File: src/rtl/computer_pkg.sv
// computer_pkg: shared types and constants for the computer's output-port UART stage.
package computer_pkg;
    localparam int UART_DATA_BITS  = 8;
    localparam int UART_FRAME_BITS = 10;
    typedef enum logic [1:0] {IDLE, START, DATA, STOP} tx_state_t;
endpackage

File: src/rtl/oport_fifo.sv
// oport_fifo: synchronous FIFO with extra-MSB pointers for full/empty detection.
module oport_fifo #(
    parameter int WIDTH = 8,
    parameter int DEPTH = 4
) (
    input  logic             clk,
    input  logic             reset,
    input  logic             push,
    input  logic             pop,
    input  logic [WIDTH-1:0] din,
    output logic [WIDTH-1:0] dout,
    output logic             full,
    output logic             empty
);
    localparam int AW = $clog2(DEPTH);
    logic [WIDTH-1:0] r_mem [DEPTH];
    logic [AW:0]      r_wp, r_rp;
    always_ff @(posedge clk or negedge reset) begin
        if (!reset) begin
            r_wp <= '0;
            r_rp <= '0;
        end else begin
            if (push && !full) r_wp <= r_wp + (AW+1)'(1);
            if (pop && !empty) r_rp <= r_rp + (AW+1)'(1);
        end
    end
    always_ff @(posedge clk) begin
        if (push && !full) r_mem[r_wp[AW-1:0]] <= din;
    end
    assign full  = (r_wp[AW] != r_rp[AW]) && (r_wp[AW-1:0] == r_rp[AW-1:0]);
    assign empty = r_wp == r_rp;
    assign dout  = r_mem[r_rp[AW-1:0]];
endmodule

File: src/rtl/oport_uart_tx.sv
// oport_uart_tx: buffers oport writes in a FIFO and sends them as 8N1 UART frames.
module oport_uart_tx
    import computer_pkg::*;
#(
    parameter int CLKS_PER_BIT = 16,
    parameter int FIFO_DEPTH   = 4
) (
    input  logic       clk,
    input  logic       reset,
    input  logic       wr_en,
    input  logic [7:0] wr_data,
    input  logic       ovf_clr,
    output logic       tx,
    output logic       busy,
    output logic       full,
    output logic       overflow
);
    localparam int BW = $clog2(CLKS_PER_BIT);
    localparam int IW = $clog2(UART_DATA_BITS);
    tx_state_t   r_state, w_state_d;
    logic [BW-1:0] r_baud;
    logic [IW-1:0] r_bit;
    logic [7:0]  r_shift, w_shift_d, w_dout;
    logic        r_tx, r_ovf, w_tx_d, w_pop, w_full, w_empty, w_done;

    oport_fifo #(.WIDTH(8), .DEPTH(FIFO_DEPTH)) u_fifo (
        .clk   (clk),
        .reset (reset),
        .push  (wr_en),
        .pop   (w_pop),
        .din   (wr_data),
        .dout  (w_dout),
        .full  (w_full),
        .empty (w_empty)
    );

    assign w_done = r_baud == BW'(CLKS_PER_BIT - 1);

    always_ff @(posedge clk or negedge reset) begin
        if (!reset) begin
            r_state <= IDLE;
            r_baud  <= '0;
            r_bit   <= '0;
            r_shift <= '0;
            r_tx    <= 1'b1;
            r_ovf   <= 1'b0;
        end else begin
            r_state <= w_state_d;
            r_baud  <= (r_state == IDLE || w_done) ? '0 : r_baud + BW'(1);
            r_bit   <= (r_state != DATA) ? '0 : w_done ? r_bit + IW'(1) : r_bit;
            r_shift <= w_shift_d;
            r_tx    <= w_tx_d;
            // a dropped write beats a same-edge clear
            r_ovf   <= (wr_en && w_full) || (r_ovf && !ovf_clr);
        end
    end

    always_comb begin
        w_state_d = r_state;
        w_pop     = 1'b0;
        case (r_state)
            IDLE: if (!w_empty) begin
                w_state_d = START;
                w_pop     = 1'b1;
            end
            START: if (w_done) w_state_d = DATA;
            DATA: if (w_done && r_bit == IW'(UART_DATA_BITS - 1)) w_state_d = STOP;
            STOP: if (w_done) begin
                w_state_d = w_empty ? IDLE : START;
                w_pop     = !w_empty;
            end
            default: w_state_d = IDLE;
        endcase
    end

    // tx is registered from the next state so the line moves on the same edge as the FSM
    always_comb begin
        w_shift_d = w_pop ? w_dout : (r_state == DATA && w_done) ? r_shift >> 1 : r_shift;
        w_tx_d    = (w_state_d == START) ? 1'b0 : (w_state_d == DATA) ? w_shift_d[0] : 1'b1;
    end

    assign tx       = r_tx;
    assign busy     = !w_empty || r_state != IDLE;
    assign full     = w_full;
    assign overflow = r_ovf;
endmodule

File: config.mk
export PLATFORM = asap7
export DESIGN_NAME = oport_uart_tx
export DESIGN_NICKNAME = d
export VERILOG_FILES = /design/src/rtl/computer_pkg.sv /design/src/rtl/oport_fifo.sv /design/src/rtl/oport_uart_tx.sv
export SDC_FILE = /design/constraint.sdc
export NUM_CORES = 1
export LEC_CHECK = 0
export BUFFER_PORTS_ARGS = -buffer_cell BUFx2_ASAP7_75t_R
export CORE_MARGIN = 1.2
export CORE_UTILIZATION = 33
export CORNER = TC
export CTS_CLUSTER_DIAMETER = 50
export DETAILED_ROUTE_END_ITERATION = 10
export SLEW_MARGIN = 5
export SYNTH_ARGS = -nofsm -noshare
export SYNTH_HDL_FRONTEND = slang
export SYNTH_SLANG_ARGS = --single-unit
File: constraint.sdc
# times in ps, capacitances in fF
create_clock -name clk -period 310 [get_ports clk]
set_input_delay 62 -clock clk [delete_from_list [all_inputs] [get_ports clk]]
set_output_delay 62 -clock clk [all_outputs]
set_load 10 [all_outputs]
# Word-level counts from Yosys, hierarchy flattened
# Memories as Yosys holds them, arrays and structs flattened.
# Cells that the tools add are included.
word_totals:
  ram_bits: 32
  inputBits: 12
  word_cells: 60
  n_memories: 1
  register_bits: 25
mem_list:
  columns: ["memory", "depth", "word_bits", "rd", "rd_clocked_by_memory_dff", "write_ports", "line_no", "rtl"]
  rows:
  - ["u_fifo.r_mem", 4, 8, 1, 0, 1, "oport_fifo.sv:16", "logic [WIDTH-1:0] r_mem [DEPTH];"]
classes:
  addsub: 4
  n_mux: 18
  reduce_logical: 17
  n_eq_ne: 11
op_table:
  columns: ["cell", "count"]
  rows:
  - ["two-way mux 8 bit", 2]
  - ["adder 3 x 1 -> 3 bit, second input constant", 3]
  - ["two-way mux 2 bit", 4]
  - ["one-hot mux 2 bit (4 select lines)", 1]
  - ["logical AND 1 bit", 7]
  - ["two-way mux 1 bit", 7]
  - ["equality test 2 bit, second input constant", 3]
  - ["two-way mux 3 bit", 2]
  - ["nonzero test 2 bit", 3]
  - ["adder 4 x 1 -> 4 bit, second input constant", 1]
  - ["equality test 2 x 1 -> 1 bit, second input constant", 2]
  - ["equality test 4 bit, second input constant", 1]
  - ["two-way mux 4 bit", 1]
  - ["equality test 3 bit", 1]
  - ["equality test 3 bit, second input constant", 1]
  - ["zero test 1 bit", 3]
  - ["logical OR 1 bit", 3]
  - ["equality test 2 bit", 1]
  - ["zero test 2 bit", 1]
  - ["inequality test 2 bit, second input constant", 1]
  - ["one-hot mux 1 bit (2 select lines)", 1]
  - ["inequality test 1 bit", 1]

# Logic depth before layout (Yosys ltp)
# Gate-level depths: netlist of run 1.
logic_depth:
  ltp_word: 7
  mapped_depth: 9
  depth_no_buf: 6

# Modules after synthesis
# Synthesis of run 1 repeated with hierarchy kept, for this count alone.
unflattened:
  cells_unflattened: 307
  hier_area_um2: 42.369
modules_own_cells:
  columns: ["mod", "seq_area_each_um2", "n_inst", "cells_each", "area_each_um2"]
  rows:
  - ["oport_fifo", 11.606, 1, 217, 28.037]
  - ["oport_uart_tx", 7.203, 1, 90, 14.332]

# Worst setup path before layout of run 1
# No wires, ideal clock.
synth_timing:
  path_kind: "flip-flop to flip-flop"
  from: "register u_fifo.r_wp[0]"
  to: "memory u_fifo.r_mem[3][6]"
  period_less_slack_ps: 298.5
  t_arrival_ps: 281.0
  stages_incl_launch_ff: 9
  path_slack_ps: 11.5
  required_ps: 292.5
  setup_ps: 17.5
  path_cell_list: "DFFASRHQNx1 XOR2x2 OR3x2 INVx4 OR4x1 BUFx6f BUFx12f NAND2x2 OA21x2"
synth_between:
  elab_chain_cells: 6
synth_lines:
  columns: ["item", "line_no", "rtl"]
  rows:
  - ["from (decl)", "oport_fifo.sv:17", "logic [AW:0] r_wp, r_rp;"]
  - ["from (signal assigned)", "oport_fifo.sv:23", "if (push && !full) r_wp <= r_wp + (AW+1)'(1);"]
  - ["equality test 2 bit", "oport_fifo.sv:30", "assign full = (r_wp[AW] != r_rp[AW]) && (r_wp[AW-1:0] == r_rp[AW-1:0]);"]
  - ["logical AND 1 bit", "oport_fifo.sv:30", null]
  - ["via full", "oport_uart_tx.sv:15", "output logic full,"]
  - ["zero test 1 bit", "oport_fifo.sv:28", "if (push && !full) r_mem[r_wp[AW-1:0]] <= din;"]
  - ["logical AND 1 bit", "oport_fifo.sv:28", null]
  - ["two-way mux 1 bit", "oport_fifo.sv:28", null]
  - ["two-way mux 1 bit (not written as such)", "oport_fifo.sv:28", null]
  - ["to (decl)", "oport_fifo.sv:16", null]
# The timed path passes the listed nets, and every way through them passes these cells.

# Worst setup path in the final report of run 1
layout_timing:
  from: "register u_fifo.r_rp[2]"
  to: "output port full"
layout_between:
  elab_chain_cells: 2
layout_lines:
  columns: ["item", "line_no", "rtl"]
  rows:
  - ["from (decl)", "oport_fifo.sv:17", null]
  - ["from (signal assigned)", "oport_fifo.sv:24", "if (pop && !empty) r_rp <= r_rp + (AW+1)'(1);"]
  - ["inequality test 1 bit", "oport_fifo.sv:30", null]
  - ["logical AND 1 bit", "oport_fifo.sv:30", null]
  - ["to (decl)", "oport_uart_tx.sv:15", null]
# No other way between the ends.

==> results of run 1 <==
==> how the worst max path moves through the flow <==
| stage | from | endpoint | slack (ps) | cells after the start |
|---|---|---|---|---|
| after floorplan | u_fifo.r_wp[0]$_DFFE_PN0P_ | u_fifo.r_mem[3][6]$_DFFE_PP_ | 12 | 8 |
| after global placement | u_fifo.r_wp[2]$_DFFE_PN0P_ | u_fifo.r_mem[0][6]$_DFFE_PP_ | 32 | 7 |
| after detailed placement | u_fifo.r_wp[2]$_DFFE_PN0P_ | u_fifo.r_mem[0][7]$_DFFE_PP_ | 28 | 7 |
| after CTS | u_fifo.r_rp[2]$_DFFE_PN0P_ | busy | -15 | 5 |
| after global routing | u_fifo.r_rp[2]$_DFFE_PN0P_ | full | -17 | 5 |
| final | u_fifo.r_rp[2]$_DFFE_PN0P_ | full | -11 | 5 |
==> cell usage in the layout (no fill, tap or decap), drive strengths merged <==
cell type  count
AND4           2
AO31           1
OA211         16
OR2            3
OR5            2
DFFASRHQN     25
XOR2           8
NAND2         35
INV           38
OR3            7
OR4            5
OAI21          3
TIEHI         25
AO221          2
NOR2          25
AND3           6
XNOR2          7
AND2           8
OAI22          1
BUF           49
DFFHQN        32
AO21          33
OA22           1
OA21          19
==> per-layer routing <==
| metal | vias to the layer above | track usage (%) |
|---|---|---|
| M2 | 1456 | 9.91 |
| M1 | 1044 | - |
| M5 | 0 | 1.62 |
| M4 | 22 | 1.79 |
| M6 | 0 | 0 |
| M3 | 120 | 9.36 |
| M7 | - | 0 |
==> synthesized netlist by cell type, types with 2 or more instances <==
library cell	number	share of area (%)
AND2x2	8	1.7
INVx1	34	3.6
AO21x1	33	7.1
NOR2x1	25	5.3
XOR2x2	6	2.4
OA21x2	19	4.7
XNOR2x2	7	2.7
OR3x1	6	1.3
BUFx6f	3	1.1
AO221x1	2	0.71
DFFHQNx1	32	23
OR2x2	3	0.64
OA211x2	16	4.6
DFFASRHQNx1	25	23
XOR2x1	2	0.85
BUFx3	6	1.3
AND3x1	6	1.3
BUFx2	5	0.89
NAND2x1	34	7.3
OAI21x1	3	0.85
OR5x1	2	0.57
OR4x1	5	1.2
BUFx12f	2	1.3
AND4x1	2	0.50
==> cell families after synthesis <==
family	share of synthesized area, %
flops	45.9
compound gates	19.2
xor+xnor	5.95
buf+inv	8.37
other cells	0.107
simple gates	20.4
==> final cells by class <==
type | instances | share of cell area (%)
Tie cell | 25 | 2.27
Clock inverter | 3 | 0.636
Timing Repair Buffer | 36 | 7.00
Clock buffer | 13 | 4.12
Sequential cell | 57 | 39.1
Multi-Input combinational cell | 184 | 38.8
Inverter | 35 | 3.27
Tap cell | 80 | 4.85
==> where the power goes <==
| group | internal [mW] | switching (mW) | leakage (nW) | total, mW |
|---|---|---|---|---|
| Combinational | 0.356 | 0.286 | 21.4 | 0.642 |
| Sequential | 0.393 | 0.0837 | 11.6 | 0.477 |
| Clock | 0.131 | 0.0912 | 3.10 | 0.222 |
==> state kept, by name, summed over array words and instances, names as in the netlist <==
signal	flops
overflow	1
r_baud	4
r_bit	3
r_shift	8
r_state	2
tx	1
u_fifo.r_mem	32
u_fifo.r_rp	3
u_fifo.r_wp	3
==> what timing repair did <==
item                       CTS  global route
resized for setup            7             1
setup endpoints to repair    2             2
pin swaps                    4             3
setup buffers                4             5
==> per-stage QoR <==
step           hold WS (ps)  power [mW]
3_5_place_dp           57.2        1.08
2_1_floorplan          35.3        1.03
6_report               6.95        1.34
5_1_grt                3.80        1.39
3_3_place_gp           56.9        1.08
4_1_cts                5.98        1.33
==> worst max-delay path: stages, from the launching register on <==
cell and delay, ps:
DFFASRHQNx1 62, BUFx3 23, XNOR2x2 35, OR3x2 39
INVx4 14, BUFx12f 21
==> flow_summary.json, run 1 <==
{
  "outcome": "finished, violations left",
  "violations": "setup timing",
  "r2r_setup_slack_ps": 24,
  "slew_viol_final": 0,
  "dp_hpwl_um": 448,
  "cp_max_fo": 5,
  "setup.worst_path.class": "reg2out",
  "synth-seq-cells": 57,
  "fin_skew_ps": 3.90,
  "dieArea_um2": 183,
  "hold_class": "in2reg",
  "cts_made_buffers": 9,
  "worst_ep_arrival_time_ps": 259,
  "drt-m2-wl_um": 277,
  "drive_above_1_share_pct": 33.1,
  "yosys.cell_types.count": 31,
  "die_height_um": 13.5,
  "cts_htree_levels": 3,
  "setup_violations": 2,
  "synthFlopType": "DFFHQNx1",
  "hold_depth": 2,
  "fin_crit_ps": 321,
  "hold_viol": 0,
  "m4WireLength_um": 41,
  "synthArstFlopShare_pct": 43.9,
  "hold-path-endpoint": "overflow$_DFF_PN0_",
  "wl_um": 665,
  "reg2reg_depth": 8,
  "syn-mean-instance-area_um2": 0.140,
  "fmax_mhz": 3110,
  "num_rows": 40,
  "gp_congestion": 0.532,
  "powerDensity_nw_per_um2": 27900,
  "clk_path_buf_depth": 2,
  "start_kind": "flop",
  "via_per_inst": 6.10,
  "dpl.cell_count": 408,
  "setup-tns-final_ps": -17.1,
  "core_um2": 120,
  "dpl_cell_area_um2": 44.8,
  "crit_path_end_kind": "output pin",
  "firstDrtPassIters": 4,
  "grt_overflow": 0,
  "grt_start_max_net_pins": 36,
  "nNetsFinal": 360,
  "ys_warn_count": 1,
  "ant_nets": 0,
  "cts_hold_buf": 0,
  "relSlewSlack_pct": 65.3,
  "multi_input_area_um2": 18.7,
  "insertion_delay_ps": 62,
  "p_leak_nw": 36.1,
  "ys_seq_area_share_pct": 45.9,
  "fin_ws_ps": -11.2,
  "start_util_pct": 34.2,
  "area_growth_pct": 17.6,
  "fill_cells": 603,
  "grt_pass1_wl_um": 1090,
  "drt-initial-drc-count": 32,
  "pre_cts_slack_ps": 27.7,
  "synth_cells": 293,
  "ir_drop_v": 0.0106,
  "design_area_um2": 48.1,
  "cts_tree": "built",
  "required_ps": 248,
  "postLayoutCoreUtil_pct": 40.3,
  "clkSinkCount": 57,
  "clockRootBuffer": "BUFx4",
  "drt-wirelength-per-cell_um": 1.54,
  "path_clk_slew_ps": 21,
  "numPortBuffers": 15,
  "netlist_area_um2": 40.9,
  "drc": 0,
  "max-cap-violations": 0,
  "wl_m3_um": 327,
  "timing.rr.end": "u_fifo.r_mem[2][3]$_DFFE_PP_",
  "antenna_cells": 0,
  "die_w_um": 13.5,
  "worst_pin_slew_ps": 111,
  "stdcell_count": 433,
  "finalCritPeriodShare_pct": 104,
  "reg2reg_from": "u_fifo.r_rp[2]$_DFFE_PN0P_",
  "top_layer": "M5",
  "io_pins": 16,
  "grtUsageTotal_pct": 4.64,
  "vias": 2642,
  "grt_pass1_vias": 2452,
  "min_from": "ovf_clr",
  "ff_latch_area_um2": 18.8,
  "rsz0062_at_grt": "yes"
}
(Power assumes the default switching activity.)
==> run 2: changes to the inputs <==
--- a/config.mk
+++ b/config.mk
@@ -5,12 +5,12 @@
 export SDC_FILE = /design/constraint.sdc
 export NUM_CORES = 1
 export LEC_CHECK = 0
-export BUFFER_PORTS_ARGS = -buffer_cell BUFx2_ASAP7_75t_R
 export CORE_MARGIN = 1.2
 export CORE_UTILIZATION = 33
 export CORNER = TC
 export CTS_CLUSTER_DIAMETER = 50
 export DETAILED_ROUTE_END_ITERATION = 10
+export DONT_BUFFER_PORTS = 1
 export SLEW_MARGIN = 5
 export SYNTH_ARGS = -nofsm -noshare
 export SYNTH_HDL_FRONTEND = slang
==> run 2 against run 1 <==
Die area stayed put. Combinational power shrank 3.4%. Sequential cell count did not move. Count of clock-buffer cells in the layout down 2. Sequential power about the same. Critical path depth unchanged. Critical endpoint is now busy. The run still ends with setup timing unresolved. Non-clock buffer count shrank 10. Clock skew up 0.18 ps. Worst hold slack worse by 4.1 ps. First-iteration DRC count grew 41%. Routed wire length down 3.6%. Largest power group unchanged.
==> flow_summary.json, run 2 (synthesized netlist as in run 1, its figures left out) <==
{
  "drt-initial-drc-count": 45,
  "gp_congestion": 0.526,
  "whs_ps": 2.89,
  "setup_violations": 1,
  "hold_viol": 0,
  "crit_path_end_kind": "output pin",
  "slew_viol_final": 0,
  "start_kind": "flop",
  "worst_pin_slew_ps": 111,
  "path_clk_slew_ps": 22,
  "finalCritPeriodShare_pct": 103,
  "fmax_mhz": 3130,
  "numPortBuffers": 0,
  "violations": "setup timing",
  "cts_made_buffers": 9,
  "ant_nets": 0,
  "relSlewSlack_pct": 65.4,
  "dp_hpwl_um": 438,
  "total_power_mw": 1.27,
  "fill_cells": 573,
  "grtUsageTotal_pct": 4.52,
  "grt_start_max_net_pins": 36,
  "crit_slowest_cell": "DFFASRHQNx1",
  "area_growth_pct": 14.3,
  "max-cap-violations": 0,
  "grt_pass1_wl_um": 1070,
  "top_usage_layer": "M2",
  "largest_reg_flops": 32,
  "die_height_um": 13.5,
  "vias": 2512,
  "outcome": "finished, violations left",
  "drt-wirelength-per-cell_um": 1.52,
  "fin_skew_ps": 4.08,
  "dpl_cell_area_um2": 43.9,
  "antenna_cells": 0,
  "nNetsFinal": 350,
  "setup.worst_path.class": "reg2out",
  "final_cell_mix": "INVx1 (34), NAND2x1 (34), AO21x1 (33)",
  "fin_crit_ps": 320,
  "grt_pass1_vias": 2375,
  "cts_tree": "built",
  "grt_overflow": 0,
  "dieArea_um2": 183,
  "crit_path_max_incr_delay_ps": 72,
  "insertion_delay_ps": 62,
  "clk_path_buf_depth": 2,
  "hold_class": "in2reg",
  "cp_max_fo": 4,
  "grt_use_m4_pct": 1.71,
  "setup-tns-final_ps": -9.77,
  "firstDrtPassIters": 3,
  "via_per_inst": 5.94,
  "clockRootBuffer": "BUFx4",
  "postLayoutCoreUtil_pct": 39.1,
  "design_area_um2": 46.8,
  "wl_um": 641,
  "required_ps": 248,
  "fin_ws_ps": -9.77,
  "multi_input_area_um2": 18.7,
  "p_leak_nw": 34.4,
  "die_w_um": 13.5,
  "rsz0062_at_grt": "yes",
  "num_rows": 40,
  "crit_chain": "XOR2x2 > OR3x2 > NOR2x1 > INVx1 > BUFx6f",
  "start_util_pct": 34.2,
  "ir_drop_v": 0.00842,
  "use_m3_pct": 8.56,
  "core_um2": 120,
  "cts_htree_levels": 3,
  "ff_latch_area_um2": 18.8,
  "io_pins": 16,
  "worst_ep_arrival_time_ps": 258,
  "clkSinkCount": 57,
  "drc": 0,
  "drive_above_1_share_pct": 31.2,
  "powerDensity_nw_per_um2": 27200,
  "m2_usage_pct": 10.3
}
run 2: cell types whose count changed in the layout (fill, tap and decap cells not counted):
cell / previous run / this run
BUFx2: 14 / 6
BUFx10: 0 / 2
BUFx24: 2 / 0
BUFx3: 18 / 16
INVx3: 0 / 2
BUFx4f: 1 / 0
BUFx6f: 4 / 3
run 2: per-layer routing:
layer  wire length, µm  up-vias
M6                   0        0
M2                 284     1375
M1                   -     1023
M4                  39       16
M5                  14        0
M3                 303       98
M7                   0        -
run 2: where the power goes:
group	switching [mW]	leakage, nW	internal, mW
Clock	0.0905	2.23	0.0874
Sequential	0.0841	11.6	0.393
Combinational	0.277	20.6	0.342
Total	0.452	34.4	0.823
run 2: through the flow:
step / setup slack [ps] / cells
finish: -9.77 / 423
global route: -20.3 / 423
CTS: -14.1 / 418
detailed placement: 30.7 / 395
global placement: 32.3 / 395
floorplan: 11.5 / 317
run 2: final timing paths:
path                       cells past startpoint  slack [ps]                            to                  startpoint
min in group asynchronous                      1          15          r_bit[1]$_DFFE_PN0P_                       reset
hold / removal                                 1           3  u_fifo.r_mem[1][2]$_DFFE_PP_                  wr_data[2]
hold reg to reg                                1          56            overflow$_DFF_PN0_          overflow$_DFF_PN0_
setup / recovery                               5         -10                          busy  u_fifo.r_wp[2]$_DFFE_PN0P_
max in group asynchronous                      1         240                  tx$_DFF_PN1_                       reset
setup reg to reg                               8          23  u_fifo.r_mem[0][7]$_DFFE_PP_  u_fifo.r_rp[2]$_DFFE_PN0P_
run 2: what timing repair did:
item / CTS / global route
gates resized for setup: 4 / 0
hold buffers: 2 / 4
endpoints found under the setup margin: 2 / 2
endpoints found under the hold margin: 26 / 5
setup buffers: 5 / 1
pin swaps: 3 / 3
run 2: worst max-delay path, delay by kind of cell, from the launching register on:
| kind | cells | cell delay [ps] |
|---|---|---|
| flip-flops | 1 | 72 |
| AND/OR/NAND/NOR | 2 | 55 |
| buffers and inverters | 2 | 34 |
| XOR/XNOR | 1 | 35 |
run 2: area by class of cell:
cell class | instances | share of cell area, %
clock buffer | 11 | 2.83
clock inverter | 5 | 0.966
inverter | 35 | 3.36
multi-input combinational | 184 | 39.9
sequential | 57 | 40.2
tap | 80 | 4.98
tie | 25 | 2.34
timing repair buffer | 26 | 5.42
